**config.mk**
```make
export PLATFORM = ihp-sg13g2
export DESIGN_NAME = multicycle_addsub
export DESIGN_NICKNAME = d
export VERILOG_FILES = /design/src/rtl/multicycle_addsub.sv
export SDC_FILE = /design/constraint.sdc
export NUM_CORES = 1
export LEC_CHECK = 0
export ABC_AREA = 1
export BUFFER_PORTS_ARGS = -buffer_cell sg13g2_buf_2
export CORE_MARGIN = 24
export CORE_UTILIZATION = 52
export DETAILED_ROUTE_END_ITERATION = 7
export PLACE_DENSITY = 0.78
export SYNTH_ARGS = -nofsm -noshare
export SYNTH_HDL_FRONTEND = slang
export SYNTH_SLANG_ARGS = --single-unit
```
**constraint.sdc**
```tcl
create_clock -name clock -period 2 [get_ports clock]
set_input_delay 0.4 -clock clock [delete_from_list [all_inputs] [get_ports clock]]
set_output_delay 0.4 -clock clock [all_outputs]
set_load 0.005 [all_outputs]
```
**src/rtl/multicycle_addsub.sv**
```systemverilog
// Chunk-serial adder/subtractor: CHUNK bits per clock, N = WIDTH/CHUNK cycles per operation.
// Optional carry/borrow-in port enabled by defining ADDSUB_CARRY_IN_EN.
module multicycle_addsub #(
  parameter int WIDTH = 32,
  parameter int CHUNK = 8
) (
  input  logic             clock,
  input  logic             clear,
  input  logic             start,
  input  logic             sub,
`ifdef ADDSUB_CARRY_IN_EN
  input  logic             cin,
`endif
  input  logic [WIDTH-1:0] A,
  input  logic [WIDTH-1:0] B,
  output logic             busy,
  output logic             done,
  output logic [WIDTH-1:0] result,
  output logic             carry_out,
  output logic             overflow,
  output logic             zero
);

  localparam int N  = WIDTH / CHUNK;
  localparam int CW = (N > 1) ? $clog2(N) : 1;
  localparam logic [CW-1:0] LAST = CW'(N - 1);

  typedef enum logic [1:0] {IDLE, RUN, FIN} state_t;

  state_t            state;
  logic [WIDTH-1:0]  a_r;
  logic [WIDTH-1:0]  b_r;
  logic [WIDTH-1:0]  acc;
  logic              cy;
  logic [CW-1:0]     cnt;

  logic [CHUNK-1:0]  a_ch;
  logic [CHUNK-1:0]  b_ch;
  logic [CHUNK:0]    sum;
  logic [WIDTH-1:0]  acc_nxt;
  logic              c0;

  function automatic logic [CHUNK:0] chunk_add(input logic [CHUNK-1:0] x,
                                               input logic [CHUNK-1:0] y,
                                               input logic             c);
    return {1'b0, x} + {1'b0, y} + {{CHUNK{1'b0}}, c};
  endfunction

  // Carry into the MSB is recovered from the MSB operand bits and the MSB sum bit.
  function automatic logic ovf_flag(input logic xm, input logic ym,
                                    input logic [CHUNK:0] s);
    return (xm ^ ym ^ s[CHUNK-1]) ^ s[CHUNK];
  endfunction

  always_comb begin
    a_ch    = a_r[cnt*CHUNK +: CHUNK];
    b_ch    = b_r[cnt*CHUNK +: CHUNK];
    sum     = chunk_add(a_ch, b_ch, cy);
    acc_nxt = acc;
    acc_nxt[cnt*CHUNK +: CHUNK] = sum[CHUNK-1:0];
`ifdef ADDSUB_CARRY_IN_EN
    c0 = sub ? ~cin : cin;
`else
    c0 = sub;
`endif
  end

  always_ff @(posedge clock) begin
    if (!clear) begin
      state     <= IDLE;
      busy      <= 1'b0;
      done      <= 1'b0;
      result    <= '0;
      carry_out <= 1'b0;
      overflow  <= 1'b0;
      zero      <= 1'b0;
      a_r       <= '0;
      b_r       <= '0;
      acc       <= '0;
      cy        <= 1'b0;
      cnt       <= '0;
    end else begin
      case (state)
        IDLE, FIN: begin
          done <= 1'b0;
          if (start) begin
            a_r   <= A;
            b_r   <= sub ? ~B : B;
            cy    <= c0;
            cnt   <= '0;
            acc   <= '0;
            busy  <= 1'b1;
            state <= RUN;
          end else begin
            state <= IDLE;
          end
        end
        RUN: begin
          acc <= acc_nxt;
          cy  <= sum[CHUNK];
          cnt <= cnt + 1'b1;
          if (cnt == LAST) begin
            result    <= acc_nxt;
            carry_out <= sum[CHUNK];
            overflow  <= ovf_flag(a_ch[CHUNK-1], b_ch[CHUNK-1], sum);
            zero      <= (acc_nxt == '0);
            done      <= 1'b1;
            busy      <= 1'b0;
            state     <= FIN;
          end
        end
        default: state <= IDLE;
      endcase
    end
  end

endmodule

```
==> out/qor.csv, run 1 <==
metric;value;unit
die area;0.0421;mm^2
period utilisation layout;1.11;
Worst slew margin;0.854;
Synth area leaders;dfrbpq_1 52%, a21oi_1 8.9%, o21ai_1 7.3%;
Worst Tran Pin Value;366;ps
Crit. End Element;register;
worst setup margin;-219;ps
Area Overhead vs Synth;34.8;%
worst-skew pair later-pin latency;370;ps
hpwl dp;21400;um
Rows;40;
DR vias;6655;
nets@finish;1296;
Reg clk slew, reported paths;30;ps
Crit Path Category;register to register;
gpl congestion;0.538;
most frequent cells in the layout;154 x buf_1, 137 x tiehi, 135 x dfrbpq_1;
number of routed nets with antenna violations;0;
number of global-route vias before repair;6730;
drt pass-1 iters;5;
CP Launch Type;register;
Die Height;205;um
root buf cell;buf_8;
Port Buf Inserts;104;
htree depth;5;
violated checks;fanout limit, setup timing;
post-route clock skew;5.38;ps
cells after synthesis;818;
Tapcells;0;
total CTS buffers;49;
min-delay worst type;primary input to register;
GRT Resource Usage Total;0.0894;
synth unique cells;28;
most used cell along the critical path;nor2_2;
outcome;finished with violations;
Avg Synthesized Cell Area;15.7;um^2
synth warn;1;
CTS hold repair buffers;0;
first-pass GRT wire length;43400;um
Final Util;0.730;
Die X;205;um
sequential area share after synthesis;0.522;
Peak Freq;451;MHz
final setup violation count;9;
Lkg Pwr;0.523;uW
TritonCTS Sinks;137;
post-synth top area share;0.522;
post-synth top area cell;dfrbpq_1;
layout cell share with drive strength beyond 1;0.209;
Place WS;-167;ps
routed vias/inst;5.39;
Critical Path RT;2240;ps
crit-path max FO;8;
largest net degree at the start of global routing;17;
DR WL/cell;23.0;um
Worst VDD drop;9.36;mV
setup_tns;-823;ps
core box area;0.0237;mm^2
Synth Flop Type;dfrbpq_1;
total congestion overflow;0;
Finished Cell Area;0.0173;mm^2
Ports;105;
Tot Pwr;8170;uW
Post-Syn Area;0.0128;mm^2
number of synthesized register bits;137;
P per Cell Area;472;mW/mm^2
max-fanout violation count;1;
n_diodes;0;
routed wire length;28400;um
TritonCTS clock tree;done;
Fin. Hold Viols;0;
worst-path cell chain;buf_8 > inv_4 > nor2_2 > nand2_2 > nand2_2 > nor2_2 > xnor2_1 > buf_1 > xnor2_1 > buf_2 > nand2_1 > o21ai_1 > nand3_1 > nor2_2 > nand4_1 > nor2_2 > nand3_1 > nor2_1 > nor2b_2 > nand3_1 > a21oi_2;
min Tclk post-route;2220;ps
CP max stage delay;200;ps
DRC Markers;0;
commonest non-fill, non-tap cell in the layout;buf_1;
maxcap violations;0;
CTS Buffer Depth;3;
Initial Util;0.541;
RSZ-0062 raised after global routing;true;
1st-iter DRT viols;332;
placed cell area;0.0154;mm^2
Crit-path slowest cell;dfrbpq_2;
CP Data Arrival Time;2460;ps
Slew Limit Fails;0;
antenna violations before repair;0;
==> worst paths after layout <==
kind / startpoint / end / slack [ps] / cells past startpoint
setup / recovery: cnt[1] / zero / -220 / 21
hold / removal: A[19] / a_r[19] / 230 / 3
setup reg to reg: cnt[1] / zero / -220 / 21
hold reg to reg: a_r[29] / a_r[29] / 290 / 2
==> cell type report <==
| type | count | area [um^2] |
|---|---|---|
| tie cells | 137 | 994 |
| fillers | 1068 | 6420 |
| inverters | 72 | 435 |
| clock buffers | 49 | 1500 |
| repair buffers | 283 | 2390 |
| flip-flops and latches | 137 | 6720 |
| multi-input cells | 548 | 5230 |
| clock inverters | 9 | 49.0 |
==> worst max-delay path, delay by kind of cell (launching register included) <==
| family | cells | cell delay, ps |
|---|---|---|
| AND/OR/NAND/NOR | 13 | 1180 |
| AO/OA/AOI/OAI | 2 | 150 |
| XOR/XNOR | 2 | 210 |
| buffers and inverters | 4 | 350 |
| flip-flops | 1 | 200 |
==> state kept, by name, indices dropped and copies added (netlist names) <==
name	count
done	1
busy	1
cnt	2
cy	1
state	2
carry_out	1
overflow	1
b_r	32
acc	31
result	32
zero	1
a_r	32
==> cells in the mapped netlist, types with 2 or more instances <==
| master | count |
|---|---|
| a21o_1 | 2 |
| a21oi_1 | 126 |
| a21oi_2 | 3 |
| a221oi_1 | 2 |
| a22oi_1 | 32 |
| and2_1 | 5 |
| buf_1 | 52 |
| buf_16 | 2 |
| buf_8 | 6 |
| dfrbpq_1 | 137 |
| inv_1 | 66 |
| inv_2 | 3 |
| inv_4 | 2 |
| nand2_1 | 106 |
| nand2_2 | 25 |
| nand2b_1 | 13 |
| nand3_1 | 35 |
| nor2_1 | 39 |
| nor2_2 | 8 |
| nor2b_1 | 3 |
| o21ai_1 | 103 |
| xnor2_1 | 40 |
| xor2_1 | 3 |
==> stage by stage <==
| stage | instances | hold WS (ps) |
|---|---|---|
| 3_3_place_gp | 1156 | 278 |
| 5_1_grt | 1235 | 210 |
| 3_5_place_dp | 1156 | 280 |
| 4_1_cts | 1231 | 214 |
| 2_1_floorplan | 954 | 266 |
| 6_report | 1235 | 235 |
==> kinds of logic (layout without fill, tap and decap cells) <==
kind of cell,after synthesis,after routing,synth area share
AO/OA/AOI/OAI,268,268,0.196
XOR/XNOR,43,43,0.0486
other,1,137,0.000565
buffers and inverters,132,413,0.0802
flip-flops,137,137,0.522
AND/OR/NAND/NOR,237,237,0.152
==> repair_timing <==
action / CTS / global route
setup buffers: 18 / 7
endpoints found under the setup margin: 9 / 29
pin swaps: 22 / 11
resized for setup: 22 / 32
==> power by group <==
part / internal, uW / total, uW / switching [uW]
logic: 334 / 840 / 506
clock network: 2380 / 3400 / 1020
registers: 3880 / 3930 / 55.2
total: 6590 / 8170 / 1580
==> metal layers <==
metal | GRT usage | vias to the layer above | wire (um)
Metal5 | 0 | - | 0
Metal4 | 0.000942 | 0 | 957
Metal3 | 0.139 | 159 | 12200
Metal2 | 0.227 | 2972 | 15300
Metal1 | - | 3524 | -
No activity file was read; power rests on OpenSTA's default activity.
==> inputs of run 2 (changes only) <==
--- a/config.mk
+++ b/config.mk
@@ -7,6 +7,7 @@
 export LEC_CHECK = 0
 export ABC_AREA = 1
 export BUFFER_PORTS_ARGS = -buffer_cell sg13g2_buf_2
+export CORE_ASPECT_RATIO = 0.9
 export CORE_MARGIN = 24
 export CORE_UTILIZATION = 52
 export DETAILED_ROUTE_END_ITERATION = 7
==> run 2 against run 1 <==
Against the previous run:
- the run still ends with fanout limit, setup timing unresolved
- worst setup slack lost 54 ps
- wire length is 4.0% higher
- worst hold slack got worse by 6.0 ps
- critical path depth is 3 higher
- via count rose by 2.9%
- count of clock-buffer cells in the layout unchanged
- sequential cell count unchanged
- utilization is 1.2 points higher
- global-route usage up 0.36 points
- first-iteration DRC count grew 3.9%
- clock power about the same
- final cell count rose by 2.0%
- critical path type unchanged
- largest cell class unchanged
- highest routed layer is now Metal5
==> out/qor.csv, run 2 (synthesis results as in run 1) <==
metric;value;unit;change
outcome;finished with violations;;
violated checks;fanout limit, setup timing;;
Initial Util;0.540;;-0.00124
die area;0.0421;mm^2;about the same
Crit Path Category;register to register;;
largest net degree at the start of global routing;17;;unchanged
most frequent cells in the layout;170 x buf_1, 137 x tiehi, 135 x dfrbpq_1;;
root buf cell;buf_8;;
Area Overhead vs Synth;37.3;%;
total congestion overflow;0;;unchanged
routed vias/inst;5.43;;+0.81%
CP Data Arrival Time;2510;ps;+50 ps
final setup violation count;21;;+12
first-pass GRT wire length;45500;um;+4.7%
Lkg Pwr;0.515;uW;-1.5%
worst-skew pair later-pin latency;380;ps;about the same
P per Cell Area;464;mW/mm^2;-1.7%
routed wire length;29600;um;+4.0%
Tapcells;0;;unchanged
n_diodes;0;;unchanged
Fin. Hold Viols;0;;unchanged
Slew Limit Fails;0;;unchanged
Worst VDD drop;17.5;mV;+87%
antenna violations before repair;0;;unchanged
Hold WS;229;ps;-6.01 ps
CTS Buffer Depth;3;;unchanged
DR WL/cell;23.5;um;+1.9%
Peak Freq;440;MHz;-2.4%
TritonCTS Sinks;137;;unchanged
worst setup margin;-272;ps;-53.7 ps
DRC Markers;0;;unchanged
CTS hold repair buffers;0;;unchanged
DR vias;6845;;+2.9%
GRT Resource Usage Total;0.0930;;+0.00358
Ports;105;;unchanged
TritonCTS clock tree;done;;
Reg2Reg Setup Slack;-270;ps;-50 ps
post-route clock skew;22.0;ps;+16.7 ps
min-delay worst type;primary input to register;;
placed cell area;0.0154;mm^2;+0.26%
Critical Path RT;2240;ps;about the same
Finished Cell Area;0.0176;mm^2;+1.9%
1st-iter DRT viols;345;;+3.9%
period utilisation layout;1.14;;+0.0268
total CTS buffers;49;;unchanged
Worst slew margin;0.896;;+0.0420
maxcap violations;0;;unchanged
Rows;38;;-5.0%
Port Buf Inserts;104;;unchanged
max-fanout violation count;1;;unchanged
layout cell share with drive strength beyond 1;0.228;;+0.0189
Worst Tran Pin Value;260;ps;-105 ps
crit-path max FO;3;;-5
number of global-route vias before repair;7015;;+4.2%
nets@finish;1321;;+1.9%
min Tclk post-route;2270;ps;+53.7 ps
Place WS;-378;ps;-211 ps
core box area;0.0238;mm^2;+0.23%
commonest non-fill, non-tap cell in the layout;buf_1;;
gpl congestion;0.516;;-4.2%
Largest regs;a_r: 32 flops, b_r: 32 flops, result: 32 flops;;
Reg clk slew, reported paths;30;ps;about the same
drt pass-1 iters;5;;unchanged
htree depth;5;;unchanged
setup_tns;-3010;ps;-2190 ps
Die X;214;um;+4.1%
number of routed nets with antenna violations;0;;unchanged
hpwl dp;22000;um;+2.6%
Crit. End Element;register;;
RSZ-0062 raised after global routing;true;;
CP Launch Type;register;;
Die Height;197;um;-3.9%
==> run 2: worst paths after layout <==
kind | end | cells after the start | start
worst min-delay path | a_r[0] | 3 | A[0]
worst max-delay path | zero | 24 | cnt[0]
worst max register to register | zero | 24 | cnt[0]
worst min register to register | a_r[5] | 2 | a_r[5]
==> run 2: metrics by stage <==
step | std cells | utilization | power, uW
2_1_floorplan | 954 | - | 4400
3_3_place_gp | 1162 | 0.648 | 4670
3_5_place_dp | 1162 | 0.648 | 4680
4_1_cts | 1248 | 0.728 | 8120
5_1_grt | 1260 | 0.742 | 8450
6_report | 1260 | 0.742 | 8180
==> run 2: worst max-delay path, stage by stage (launching register included) <==
cell and delay, ps:
dfrbpq_2 210, buf_8 90, inv_8 20, buf_1 70
nand3_1 50, nand2_1 70, nor2_2 100, nand2_2 70
a21oi_2 110, o21ai_1 110, nand2_2 50, nand2_2 60
nand2_2 40, nand2_2 50, buf_1 70, nand2_2 60
nand3_1 200, nand3_1 140, nand2_2 90, nor2_1 80
nand2_1 60, nor2_1 60, nor2b_2 110, nand3_1 90
a21oi_2 70
==> run 2: routing by layer <==
metal / vias to the layer above / track usage / routed length (um)
Metal1: 3571 / - / -
Metal2: 3099 / 0.222 / 15200
Metal3: 168 / 0.156 / 13300
Metal4: 7 / 0.000731 / 1010
Metal5: - / 0 / 94
==> run 2: layout make-up <==
type | count | area [um^2]
Sequential cell | 137 | 6720
Fill cell | 1047 | 6140
Multi-Input combinational cell | 548 | 5310
Timing Repair Buffer | 308 | 2640
Clock buffer | 49 | 1500
Tie cell | 137 | 994
Inverter | 72 | 441
Clock inverter | 9 | 49.0
==> run 2: what timing repair did <==
| item | 4_1_cts | 5_1_grt |
|---|---|---|
| resized for setup | 29 | 57 |
| setup buffers | 28 | 19 |
| pin swaps | 21 | 28 |
| setup endpoints to repair | 22 | 37 |
==> run 2: where the power goes <==
group,internal (uW),switching (uW),total (uW)
Sequential,3880,56.4,3930
Clock,2380,999,3380
Combinational,357,510,867
Total,6610,1570,8180
==> inputs of run 3 (changes only) <==
--- a/config.mk
+++ b/config.mk
@@ -6,11 +6,12 @@
 export NUM_CORES = 1
 export LEC_CHECK = 0
 export ABC_AREA = 1
-export BUFFER_PORTS_ARGS = -buffer_cell sg13g2_buf_2
 export CORE_ASPECT_RATIO = 0.9
 export CORE_MARGIN = 24
-export CORE_UTILIZATION = 52
+export CORE_UTILIZATION = 56
 export DETAILED_ROUTE_END_ITERATION = 7
+export DONT_BUFFER_PORTS = 1
+export MAX_ROUTING_LAYER = Metal4
 export PLACE_DENSITY = 0.78
 export SYNTH_ARGS = -nofsm -noshare
 export SYNTH_HDL_FRONTEND = slang
==> run 3 against run 2 <==
Against the previous run:
- the run still ends with fanout limit, setup timing unresolved
- sequential share of layout area is 2.5 points higher
- sequential power hardly changed
- register-to-register slack better by 20 ps
- non-clock buffer count is 109 lower
- power is 0.19% lower
- worst setup slack better by 21 ps
- wire length is 0.64% lower
- count of clock-buffer cells in the layout stayed put
- final cell count is 8.7% lower
- clock skew is 2.2 ps lower
- critical endpoint unchanged
- largest power group unchanged
==> out/qor.csv, run 3 (synthesis results as in run 1) <==
metric;value;unit;change
gpl congestion;0.624;;+21%
GRT Resource Usage Total;0.136;;+0.0430
Crit Path Category;register to register;;
Finished Cell Area;0.0166;mm^2;-6.1%
combinational power share;0.102;;-0.004
Worst VDD drop;11.8;mV;-32%
antenna violations before repair;0;;unchanged
routed vias/inst;5.64;;+3.8%
Lkg Pwr;0.474;uW;-8.0%
Crit. End Element;register;;
crit-path max FO;4;;+1
CP Data Arrival Time;2490;ps;-20 ps
root buf cell;buf_8;;
TritonCTS Sinks;137;;unchanged
routed wire length;29400;um;-0.64%
Reg area;0.00672;mm^2;unchanged
Reg-to-Reg Start;cnt[1];;
period utilisation layout;1.13;;-0.0106
R2R Path End;zero;;
min Tclk post-route;2250;ps;-21.2 ps
Initial Util;0.577;;+0.0363
Worst Tran Pin Value;373;ps;+112 ps
layout cell share with drive strength beyond 1;0.146;;-0.0818
max-fanout violation count;1;;unchanged
Clock Power Share;0.416;;+0.003
DR WL/cell;25.5;um;+8.8%
hold_sp;clear;;
Largest regs;a_r: 32 flops, b_r: 32 flops, result: 32 flops;;
Fin. Hold Viols;0;;unchanged
maxcap violations;0;;unchanged
Slew Limit Fails;0;;unchanged
worst-skew pair later-pin latency;380;ps;about the same
CP Launch Type;register;;
final setup violation count;23;;+9.5%
n_diodes;0;;unchanged
Port Buf Inserts;0;;-100%
DR vias;6490;;-5.2%
drt pass-1 iters;5;;unchanged
hpwl dp;21100;um;-3.9%
violated checks;fanout limit, setup timing;;
commonest non-fill, non-tap cell in the layout;buf_1;;
Peak Freq;444;MHz;+0.94%
Reg2Reg Setup Slack;-250;ps;+20 ps
total CTS buffers;49;;unchanged
largest net degree at the start of global routing;99;;+82
P_int;6600;uW;-0.25%
RSZ-0062 raised after global routing;true;;
filler-free cell count of the finished design;1151;;-8.7%
Reg clk slew, reported paths;30;ps;about the same
DRC Markers;0;;unchanged
switching power;1570;uW;about the same
P per Cell Area;493;mW/mm^2;+6.3%
Die X;208;um;-2.8%
number of global-route vias before repair;6576;;-6.3%
Rows;37;;-2.6%
placed cell area;0.0144;mm^2;-6.9%
Seq pwr share;0.482;;about the same
CTS hold repair buffers;0;;unchanged
total congestion overflow;0;;unchanged
Sw Share;0.192;;+0.000480
layout filler cell count;967;;-7.6%
die area;0.0398;mm^2;-5.5%
Hold Path Sink;a_r[19];;
worst setup margin;-251;ps;+21.2 ps
depth of the worst hold-timing path;2;;-1
number of routed nets with antenna violations;0;;unchanged
TritonCTS clock tree;done;;
htree depth;5;;unchanged
most frequent cells in the layout;163 x buf_1, 137 x tiehi, 135 x dfrbpq_1;;
Place WS;-244;ps;+133 ps
CTS Buffer Depth;3;;unchanged
reg2reg path depth;21;;-13%
outcome;finished with violations;;
placed cells;1039;;-11%
footprint of the multi-input gates;0.00524;mm^2;-1.2%
Die Height;192;um;-2.8%
first-pass GRT wire length;44600;um;-2.0%
Critical Path RT;2240;ps;about the same
core box area;0.0223;mm^2;-6.3%
min-delay worst type;primary input to register;;
Worst slew margin;0.851;;-0.0448
1st-iter DRT viols;406;;+18%
Ports;105;;unchanged
nets@finish;1212;;-8.3%
post-route clock skew;19.8;ps;-2.23 ps
Tapcells;0;;unchanged
Area Overhead vs Synth;28.9;%;
[run 3: changes by cell type in the layout (fill, tap and decap cells not counted), moves of 7 or more]
cell	before	now
a21oi_1	108	115
nand2_2	48	40
buf_2	125	25
a21oi_2	21	14
buf_1	170	163
nand2_1	83	91
[run 3: power groups by stage]
stage	clock (uW)	sequential, uW	combinational (uW)
2_1_floorplan	0	3930	469
4_1_cts	3410	3930	755
6_report	3400	3930	834
3_5_place_dp	0	3960	670
3_3_place_gp	0	3960	655
5_1_grt	3550	3940	920
[run 3: what timing repair did]
item,CTS,global route
setup buffers,44,16
cloned,0,0
resized for setup,35,33
pin swaps,28,29
endpoints found under the setup margin,12,40
[run 3: cell type report]
| cell class | count | area share |
|---|---|---|
| sequential | 137 | 0.405 |
| multi-input combinational | 548 | 0.316 |
| timing repair buffer | 199 | 0.0980 |
| clock buffer | 49 | 0.0908 |
| tie | 137 | 0.0600 |
| inverter | 72 | 0.0265 |
| clock inverter | 9 | 0.00296 |
[run 3: worst max path at each step]
stage / startpoint / endpoint / slack, ps / depth (start not counted)
after floorplan: cnt[1] / zero / 40 / 20
after global routing: cnt[1] / zero / -410 / 21
final: cnt[1] / zero / -250 / 21
after detailed placement: cnt[0] / zero / -240 / 21
after global placement: cnt[0] / zero / -180 / 21
after CTS: cnt[0] / zero / -90 / 21
[run 3: metal layers]
metal   wire length [um]  share of wire  vias up  GRT usage
Metal1                 -              -     3351          -
Metal2             14600           0.50     2909      0.236
Metal3             13300           0.45      230      0.161
Metal4              1480          0.050        0    0.00344
Metal5                 0              0        -          -
[run 3: worst max-delay path, cell delays in order, from the launching register on]
cell and delay [ps]:
dfrbpq_2 210, nor2_2 120, buf_2 130, nand2_2 50, o21ai_1 50, nor2_2 60
xnor2_1 100, buf_1 100, xnor2_1 100, buf_2 130, buf_1 90, nand2_1 50
o21ai_1 70, nand3_1 110, nor2_1 100, nand4_1 140, nor2_2 80, nand3_1 70
nor2_1 70, nor2b_2 100, nand3_1 90, a21oi_2 70
[run 3: through the flow]
stage                     utilization  TNS (ps)  total power [uW]  hold slack (ps)
after floorplan                     -         0              4400              266
after global placement          0.644      -214              4610              278
after detailed placement        0.644      -818              4630              280
after CTS                       0.734      -313              8090              135
after global routing            0.743     -6990              8420              103
final                           0.743     -2360              8170              126
